## src/rtl/tdpr_pkg.sv

```systemverilog
// Shared definitions for the true-dual-port-RAM FIFO controller.
//   - Default address/data widths and the matching RAM depth.
//   - Encoding of the 2-entry output buffer occupancy, which is also the
//     buffer's word count (EMPTY=0, ONE=1, TWO=2).
package tdpr_pkg;

  localparam int ADDR_SIZE = 8;
  localparam int DATA_SIZE = 8;
  localparam int RAM_SIZE  = 1 << ADDR_SIZE;

  typedef enum logic [1:0] {
    BUF_EMPTY = 2'd0,
    BUF_ONE   = 2'd1,
    BUF_TWO   = 2'd2
  } buf_state_e;

endpackage

```

## src/rtl/tdpr_fifo_obuf.sv

```systemverilog
// Two-entry output buffer that sits behind the RAM's registered read port
// and presents a valid/ready stream to the downstream sink.
// Ports:
//   clk, rst            clock, asynchronous active-high reset
//   capture, cap_data   word arriving from RAM port B this cycle
//   pop                 downstream is taking the head word this cycle
//   buf_count           words currently held (0..2)
//   head_data           head word (m_data)
//   m_valid             buffer is non-empty
module tdpr_fifo_obuf
  import tdpr_pkg::*;
#(
  parameter int DATA_SIZE = tdpr_pkg::DATA_SIZE
) (
  input  logic                 clk,
  input  logic                 rst,
  input  logic                 capture,
  input  logic [DATA_SIZE-1:0] cap_data,
  input  logic                 pop,
  output logic [1:0]           buf_count,
  output logic [DATA_SIZE-1:0] head_data,
  output logic                 m_valid
);

  buf_state_e           state_q, state_d;
  logic [DATA_SIZE-1:0] head_q, head_d;
  logic [DATA_SIZE-1:0] tail_q, tail_d;

  always_ff @(posedge clk or posedge rst) begin
    if (rst) begin
      state_q <= BUF_EMPTY;
      head_q  <= '0;
      tail_q  <= '0;
    end else begin
      state_q <= state_d;
      head_q  <= head_d;
      tail_q  <= tail_d;
    end
  end

  // Capture and pop together keep the occupancy; the head shifts up when
  // two words are held, otherwise the new word replaces the departing head.
  always_comb begin
    state_d = state_q;
    head_d  = head_q;
    tail_d  = tail_q;
    if (capture && pop) begin
      if (state_q == BUF_TWO) begin
        head_d = tail_q;
        tail_d = cap_data;
      end else begin
        head_d = cap_data;
      end
    end else if (capture) begin
      if (state_q == BUF_EMPTY) begin
        head_d  = cap_data;
        state_d = BUF_ONE;
      end else begin
        tail_d  = cap_data;
        state_d = BUF_TWO;
      end
    end else if (pop) begin
      if (state_q == BUF_TWO) begin
        head_d  = tail_q;
        state_d = BUF_ONE;
      end else begin
        state_d = BUF_EMPTY;
      end
    end
  end

  assign buf_count = state_q;
  assign head_data = head_q;
  assign m_valid   = (state_q != BUF_EMPTY);

  // The read-issue rule never lets a third word arrive at a full buffer.
  a_no_overflow: assert property (@(posedge clk) disable iff (rst)
    !(state_q == BUF_TWO && capture && !pop));

endmodule

```

## src/rtl/tdpr_fifo_ctrl.sv

```systemverilog
// Streaming FIFO controller around an external true dual-port RAM.
// Port A writes words from an upstream valid/ready source; port B reads
// them back (1-cycle registered data) into a 2-entry output buffer that
// feeds a downstream valid/ready sink.
// Ports:
//   clk, rst                  clock, asynchronous active-high reset
//   s_valid/s_ready/s_data    upstream stream
//   m_valid/m_ready/m_data    downstream stream
//   level                     words held: RAM + in-flight read + buffer
//   ram_*_a                   RAM write port
//   ram_*_b, ram_dout_b       RAM read port (we_b tied low)
module tdpr_fifo_ctrl
  import tdpr_pkg::*;
#(
  parameter int ADDR_SIZE = tdpr_pkg::ADDR_SIZE,
  parameter int DATA_SIZE = tdpr_pkg::DATA_SIZE
) (
  input  logic                 clk,
  input  logic                 rst,
  input  logic                 s_valid,
  output logic                 s_ready,
  input  logic [DATA_SIZE-1:0] s_data,
  output logic                 m_valid,
  input  logic                 m_ready,
  output logic [DATA_SIZE-1:0] m_data,
  output logic [ADDR_SIZE+1:0] level,
  output logic                 ram_en_a,
  output logic                 ram_we_a,
  output logic [ADDR_SIZE-1:0] ram_addr_a,
  output logic [DATA_SIZE-1:0] ram_din_a,
  output logic                 ram_en_b,
  output logic                 ram_we_b,
  output logic [ADDR_SIZE-1:0] ram_addr_b,
  input  logic [DATA_SIZE-1:0] ram_dout_b
);

  // ram_count equal to this value means every RAM location holds a word.
  localparam logic [ADDR_SIZE:0] FULL_COUNT = {1'b1, {ADDR_SIZE{1'b0}}};

  logic [ADDR_SIZE-1:0] wptr_q, wptr_d;
  logic [ADDR_SIZE-1:0] rptr_q, rptr_d;
  logic [ADDR_SIZE:0]   ram_count_q, ram_count_d;
  logic                 inflight_q, inflight_d;

  logic       write;
  logic       issue;
  logic       pop;
  logic [1:0] buf_count;
  logic [2:0] occ;

  always_ff @(posedge clk or posedge rst) begin
    if (rst) begin
      wptr_q      <= '0;
      rptr_q      <= '0;
      ram_count_q <= '0;
      inflight_q  <= 1'b0;
    end else begin
      wptr_q      <= wptr_d;
      rptr_q      <= rptr_d;
      ram_count_q <= ram_count_d;
      inflight_q  <= inflight_d;
    end
  end

  // A read is only issued when the word has guaranteed room in the output
  // buffer, counting the read already in flight and this cycle's pop.
  always_comb begin
    s_ready = !rst && (ram_count_q < FULL_COUNT);
    write   = s_valid && s_ready;
    pop     = m_valid && m_ready;
    occ     = 3'(buf_count) + 3'(inflight_q);
    issue   = (ram_count_q != '0) && (occ < (3'd2 + 3'(pop)));

    wptr_d      = write ? wptr_q + 1'b1 : wptr_q;
    rptr_d      = issue ? rptr_q + 1'b1 : rptr_q;
    inflight_d  = issue;
    ram_count_d = ram_count_q;
    if (write && !issue) begin
      ram_count_d = ram_count_q + 1'b1;
    end else if (issue && !write) begin
      ram_count_d = ram_count_q - 1'b1;
    end
  end

  assign ram_en_a   = write;
  assign ram_we_a   = write;
  assign ram_addr_a = wptr_q;
  assign ram_din_a  = s_data;
  assign ram_en_b   = issue;
  assign ram_we_b   = 1'b0;
  assign ram_addr_b = rptr_q;

  tdpr_fifo_obuf #(
    .DATA_SIZE(DATA_SIZE)
  ) u_obuf (
    .clk      (clk),
    .rst      (rst),
    .capture  (inflight_q),
    .cap_data (ram_dout_b),
    .pop      (pop),
    .buf_count(buf_count),
    .head_data(m_data),
    .m_valid  (m_valid)
  );

  assign level = (ADDR_SIZE+2)'(ram_count_q) + (ADDR_SIZE+2)'(inflight_q)
               + (ADDR_SIZE+2)'(buf_count);

  // Reads need ram_count>0 and wptr==rptr only when full (no write then),
  // so the two ports can never touch the same address together.
  a_no_collision: assert property (@(posedge clk) disable iff (rst)
    !(ram_en_a && ram_en_b && (ram_addr_a == ram_addr_b)));

endmodule

```

## config.mk

```make
export PLATFORM = ihp-sg13g2
export DESIGN_NAME = tdpr_fifo_ctrl
export DESIGN_NICKNAME = d
export VERILOG_FILES = /design/src/rtl/tdpr_pkg.sv /design/src/rtl/tdpr_fifo_obuf.sv /design/src/rtl/tdpr_fifo_ctrl.sv
export SDC_FILE = /design/constraint.sdc
export NUM_CORES = 1
export LEC_CHECK = 0
export ABC_AREA = 1
export BUFFER_PORTS_ARGS = -buffer_cell sg13g2_buf_4
export CORE_MARGIN = 20
export CORE_UTILIZATION = 54
export DETAILED_ROUTE_END_ITERATION = 8
export PLACE_DENSITY_LB_ADDON = 0.1
export SYNTH_ARGS = -nofsm -noshare
export SYNTH_HDL_FRONTEND = slang
export SYNTH_SLANG_ARGS = --single-unit
```

## constraint.sdc

```tcl
create_clock -name clk -period 1.68 [get_ports clk]
set_input_delay 0.168 -clock clk [delete_from_list [all_inputs] [get_ports clk]]
set_output_delay 0.168 -clock clk [all_outputs]
set_load 0.01 [all_outputs]
```

==> reports/metrics.yaml, run 1 <==
status: "finished clean"
peakVddDrop_v: 0.00909
pwr-share-seq_pct: 45.8
clock-sinks: 44
htreeDepth: 3
initial_core_util_pct: 58.3
grt.overflow.total: 0
hold_viol_final: 0
utilization_pct: 72.9
yosysMostFrequentCell: "dfrbpq_1"
start_kind: "register"
clockBufferDepth: 2
place_ws_ns: 0.0509
post-route-min-period_ns: 1.67
cp.required_ns: 1.51
yosysTopAreaCellShare_pct: 50.1
n_fill_cell: 320
min_to: "u_obuf.tail_q[7]"
cts-buffers-inserted: 9
maxCapViolations: 0
p_leak_nw: 167
clk_latency_ns: 0.23
ys_warn_count: 1
ioPinCount: 68
die_h_um: 129
metal2_length_um: 4110
worstMarginPinSlew_ns: 0.230
crit_type: "register to primary output"
cp_cell_sequence: "nor2_2 > o21ai_1 > nand2_1 > o21ai_1 > nand2_2 > nor2_2 > nand2_2 > nor2_2 > nand3_1 > buf_1 > nor2b_1 > buf_4"
multi_input_area_um2: 1890
clkPwrFrac_pct: 8.5
regArea_um2: 2160
metal4_length_um: 290
gp_congestion: 0.486
placementRows: 22
dpl.cell_count: 318
max_stage_delay_ns: 0.21
synth_area_um2: 4300
worstHoldStart: "ram_dout_b[7]"
tritoncts: "built"
drt_wl_total_um: 8150
power_density_nw_per_um2: 958
cp-end-kind: "primary output"
fin_worst_hold_slack_ns: 0.139
stdcell_count: 354
metal3_length_um: 3750
syn_nets: 285
yosysSeqAreaShare_pct: 50.1
grt_pass1_wl_um: 12500
vias_per_cell: 5.58
synth_ff_type: "dfrbpq_1"
yosys-top-cells-count: "dfrbpq_1 (44), o21ai_1 (36), nand2_1 (29)"
routedWlPerCell_um: 23.0
cts.root.buffer_cell: "buf_4"
p_int_mw: 3.51
path_clk_slew_ns: 0.05
worstRegToRegCells: 13
syn_to_final_growth_pct: 25.2
netlist_instances: 265
reg2reg_to: "ram_count_q[8]"
synth_area_per_cell_um2: 16.2
critPathSlowestCell: "dfrbpq_2"
n_tap_cell: 0
drive_gt1_share_pct: 28.0
drt_iter0_drc: 79
finClkSkew_ns: 0.00378
grt.total_usage_pct: 6.78
cp.arrival_ns: 1.50
cp_max_fo: 4
finalSetupViolations: 0
hold_class: "input pin to register"
setup_slack_ns: 0.00762
crit_top_cell: "nor2_2"
route.detailed.drc: 0
r2r_start: "inflight_q"
diodes: 0
post-route-period-util_pct: 99.5
core_um2: 7380
die-area_um2: 16700
ant_nets: 0
die_w_um: 129
vias: 1976
fmax_mhz: 598
first_pass_iters: 4
power.share.switching_pct: 32.0
port_buffers: 50
dp_hpwl_um: 6030
rrSetupSlack_ns: 0.11
maxSlewHeadroom_pct: 90.8
antenna_found_initial: 0
yosysTopAreaCell: "dfrbpq_1"
nets: 372
cp-startpoint: "inflight_q"
holdPathStages: 2
finalMaxSlewViolations: 0
drv_fanout: 0
synth.distinct_cells: 25
grt_max_degree: 9
ys_seq_elements: 44
grt_pass1_vias: 2071
rsz0062_at_grt: "yes"
p_switching_mw: 1.65
synthTopCellsByArea: "dfrbpq_1 (50%), xnor2_1 (8.1%), o21ai_1 (7.6%), nand2_1 (4.9%), mux2_1 (3.4%)"
comb_power_share_pct: 45.7
topRoutingLayerUsed: "Metal4"
==> registers in the layout, summed over array words and instances, names as in the netlist <==
| name | flops |
|---|---|
| u_obuf.tail_q | 8 |
| ram_addr_a | 8 |
| ram_count_q | 9 |
| u_obuf.buf_count | 2 |
| inflight_q | 1 |
| ram_addr_b | 8 |
| u_obuf.head_data | 8 |
==> worst max-delay path, delay by kind of cell (launching register included) <==
family / cells / cell delay, ns
AND/OR/NAND/NOR: 8 / 0.67
AO/OA/AOI/OAI: 2 / 0.21
flip-flops: 1 / 0.21
buffers and inverters: 2 / 0.18
==> metal layers <==
layer / vias up / GRT usage (%)
Metal5: - / 0
Metal4: 0 / 0.513
Metal3: 45 / 11.3
Metal2: 876 / 15.9
Metal1: 1055 / -
==> cell families (layout without fill, tap and decap cells) <==
family,Yosys count,in the layout,synth area share (%)
compound gates,47,47,10.4
xor+xnor,32,32,10.8
buf+inv,38,127,6.24
flops,44,44,50.1
mux,8,8,3.37
other cells,1,1,0.169
simple gates,95,95,19.0
==> worst max-delay path by stage <==
stage                                 to  slack [ns]  cells after the start
after floorplan                 level[8]        0.34                     10
after detailed placement        level[8]        0.05                     11
after global routing            level[8]       -0.14                     10
after global placement    ram_count_q[8]        0.14                     13
final                           level[7]       0.008                     12
after CTS                       level[3]     -0.0009                     14
==> through the flow <==
stage | total power, mW | area (µm²) | setup TNS, ns
after detailed placement | 4.56 | 5040 | 0
after global routing | 5.50 | 5390 | -0.625
final | 5.16 | 5390 | 0
after global placement | 4.52 | 5040 | 0
after CTS | 5.10 | 5290 | -0.000938
after floorplan | 3.66 | 4300 | 0
==> power groups by stage <==
stage | registers [mW] | clock network (mW) | logic, mW
after global placement | 2.35 | 0 | 2.17
after detailed placement | 2.37 | 0 | 2.19
after floorplan | 2.36 | 0 | 1.31
final | 2.36 | 0.440 | 2.36
after global routing | 2.41 | 0.496 | 2.60
after CTS | 2.36 | 0.456 | 2.29
==> layout make-up <==
type | count | area share (%)
Timing Repair Buffer | 89 | 18.8
Multi-Input combinational cell | 182 | 35.0
Sequential cell | 44 | 40.2
Tie cell | 1 | 0.135
Inverter | 25 | 3.00
Clock buffer | 9 | 2.43
Clock inverter | 4 | 0.404
==> layout by cell type (no fill, tap or decap), types with 10 or more instances in the layout <==
cell       n
buf_1     36
buf_4     59
dfrbpq_1  39
inv_1     21
nand2_1   27
nand2_2   11
nand2b_1  10
nand3_1   10
nor2_1    15
o21ai_1   36
xnor2_1   24
==> repair_timing <==
item	CTS	global route
setup buffers	12	13
pin swaps	6	10
endpoints found under the setup margin	4	8
hold buffers	0	0
gates resized for setup	5	7
endpoints found under the hold margin	0	0
(Power assumes the default switching activity.)
==> run 2: changes to the inputs <==
Settings changed: CORE_MARGIN 20 to unset.
==> run 2 against run 1 <==
  * Global-route usage down 0.064 points
  * Hold slack worse by 0.00066 ns
  * Wire length down 8.5%
==> reports/metrics.yaml, run 2 (same netlist as run 1, synthesis figures left out) <==
status: "finished clean"  # unchanged
die-area_um2: 15400  # was 16700 µm²
drv_fanout: 0  # unchanged
largest_reg_flops: 9  # unchanged
dp_hpwl_um: 5730  # was 6030 µm
cp_max_fo: 6  # was 4
cts-buffers-inserted: 9  # unchanged
finalMaxSlewViolations: 0  # unchanged
ioPinCount: 68  # unchanged
hold_class: "input pin to register"  # unchanged
clk_latency_ns: 0.23  # about the same
post-route-period-util_pct: 97.5  # was 99.5%
die_h_um: 124  # was 129 µm
placementRows: 23  # was 22
post-route-min-period_ns: 1.64  # was 1.67 ns
ant_nets: 0  # unchanged
mostFrequentLayoutCells: "buf_4 (59), dfrbpq_1 (39), o21ai_1 (36), nand2_1 (27), xnor2_1 (24)"  # was buf_4 (59), dfrbpq_1 (39), o21ai_1 (36), buf_1 (36), nand2_1 (27)
diodes: 0  # unchanged
regMostFlops: "ram_count_q"  # unchanged
metal2_length_um: 3840  # was 4110 µm
critPathBufInv: 1  # was 2
grt.overflow.total: 0  # unchanged
metal3_length_um: 3370  # was 3750 µm
rsz0062_at_grt: "yes"  # unchanged
cp_cell_sequence: "nor2_2 > o21ai_1 > nand2_1 > o21ai_1 > nand2_2 > nor2_2 > nand2_2 > nor2_2 > nand3_1 > xnor2_1 > buf_4"  # was nor2_2 > o21ai_1 > nand2_1 > o21ai_1 > nand2_2 > nor2_2 > nand2_2 > nor2_2 > nand3_1 > buf_1 > nor2b_1 > buf_4
tritoncts: "built"  # unchanged
drt_wl_total_um: 7460  # was 8150 µm
nets: 358  # was 372
fin_worst_hold_slack_ns: 0.138  # was 0.139 ns
route.detailed.drc: 0  # unchanged
cts.root.buffer_cell: "buf_4"  # unchanged
p_leak_nw: 187  # was 167 nW
clockBufferDepth: 2  # unchanged
grt.total_usage_pct: 6.72  # was 6.78%
initial_core_util_pct: 55.7  # was 58.3%
max_stage_delay_ns: 0.22  # was 0.21 ns
grt_pass1_wl_um: 11500  # was 12500 µm
crit_type: "register to primary output"  # unchanged
drive_gt1_share_pct: 28.5  # was 28.0%
routedWlPerCell_um: 21.9  # was 23.0 µm
final_common_cell: "buf_4"  # unchanged
htreeDepth: 3  # unchanged
metal4_length_um: 246  # was 290 µm
cp.arrival_ns: 1.47  # was 1.50 ns
path_clk_slew_ns: 0.04  # was 0.05 ns
cp.required_ns: 1.51  # about the same
drt_iter0_drc: 114  # was 79
peakVddDrop_v: 0.0105  # was 0.00909 V
first_pass_iters: 4  # unchanged
critical_path.top_delay_family: "simple AND/OR/NAND/NOR gates"  # unchanged
utilization_pct: 68.3  # was 72.9%
power_density_nw_per_um2: 954  # was 958 nW/µm²
die_w_um: 124  # was 129 µm
syn_to_final_growth_pct: 22.6  # was 25.2%
core_um2: 7720  # was 7380 µm²
finalSetupViolations: 0  # unchanged
gp_congestion: 0.491  # was 0.486
finClkSkew_ns: 0.00268  # was 0.00378 ns
n_tap_cell: 0  # unchanged
maxSlewHeadroom_pct: 90.9  # was 90.8%
vias_per_cell: 5.56  # was 5.58
clock-sinks: 44  # unchanged
vias: 1892  # was 1976
critPathSlowestCell: "dfrbpq_2"  # unchanged
maxCapViolations: 0  # unchanged
port_buffers: 50  # unchanged
worstMarginPinSlew_ns: 0.228  # was 0.230 ns
crit_top_cell: "nor2_2"  # unchanged
grt_max_degree: 9  # unchanged
hold_viol_final: 0  # unchanged
cp-end-kind: "primary output"  # unchanged
fmax_mhz: 611  # was 598 MHz
grt_pass1_vias: 1925  # was 2071
design_power_total_mw: 5.03  # was 5.16 mW
start_kind: "register"  # unchanged
holdBufCountCts: 0  # unchanged
antenna_found_initial: 0  # unchanged
-- run 2: cell types whose count changed in the layout (fill, tap and decap cells not counted) --
cell / change
inv_4: -1
inv_2: +1
nor2_1: +1
buf_2: -1
buf_1: -13
nor2_2: -1
-- run 2: path summary, 6_finish.rpt --
path / cells after the start / slack [ns] / endpoint / from
max reg2reg: 13 / 0.12 / ram_count_q[4] / ram_count_q[4]
min reg2reg: 1 / 0.29 / ram_addr_a[7] / ram_addr_a[7]
max: 11 / 0.04 / level[8] / inflight_q
min in group asynchronous: 2 / 0.24 / ram_count_q[6] / rst
min: 2 / 0.14 / u_obuf.tail_q[6] / ram_dout_b[6]
max in group asynchronous: 4 / 0.98 / u_obuf.head_data[0] / rst
-- run 2: cell type report --
type                       count  area [µm²]
clock inverter                 4        21.8
fill                         393        2440
timing repair buffer          75         911
inverter                      25         158
sequential                    44        2160
clock buffer                   9         131
multi-input combinational    182        1880
tie                            1        7.26
-- run 2: report_power, final --
group / total (mW) / switching, mW / internal [mW]
clock network: 0.434 / 0.230 / 0.204
registers: 2.35 / 0.241 / 2.11
logic: 2.25 / 1.10 / 1.14
total: 5.03 / 1.57 / 3.46
-- run 2: timing repair --
item,in CTS,in global routing
endpoints found under the setup margin,4,6
gates resized for setup,5,3
endpoints found under the hold margin,0,0
pin swaps,2,7
setup buffers,2,8
-- run 2: per-layer routing --
layer   global-route usage, %  share of wire, %
Metal2                   16.6                51
Metal3                   10.9                45
Metal4                 0.0915               3.3
Metal5                      0                 0
-- run 2: metrics by stage --
step                      cells  instance area, µm²  worst slack (ns)  TNS [ns]
after floorplan             265                4300             0.336         0
after CTS                   332                5210           0.00645         0
after detailed placement    317                5030            0.0932         0
final                       340                5280            0.0422         0
after global routing        340                5280            -0.101    -0.244
after global placement      317                5030             0.136         0
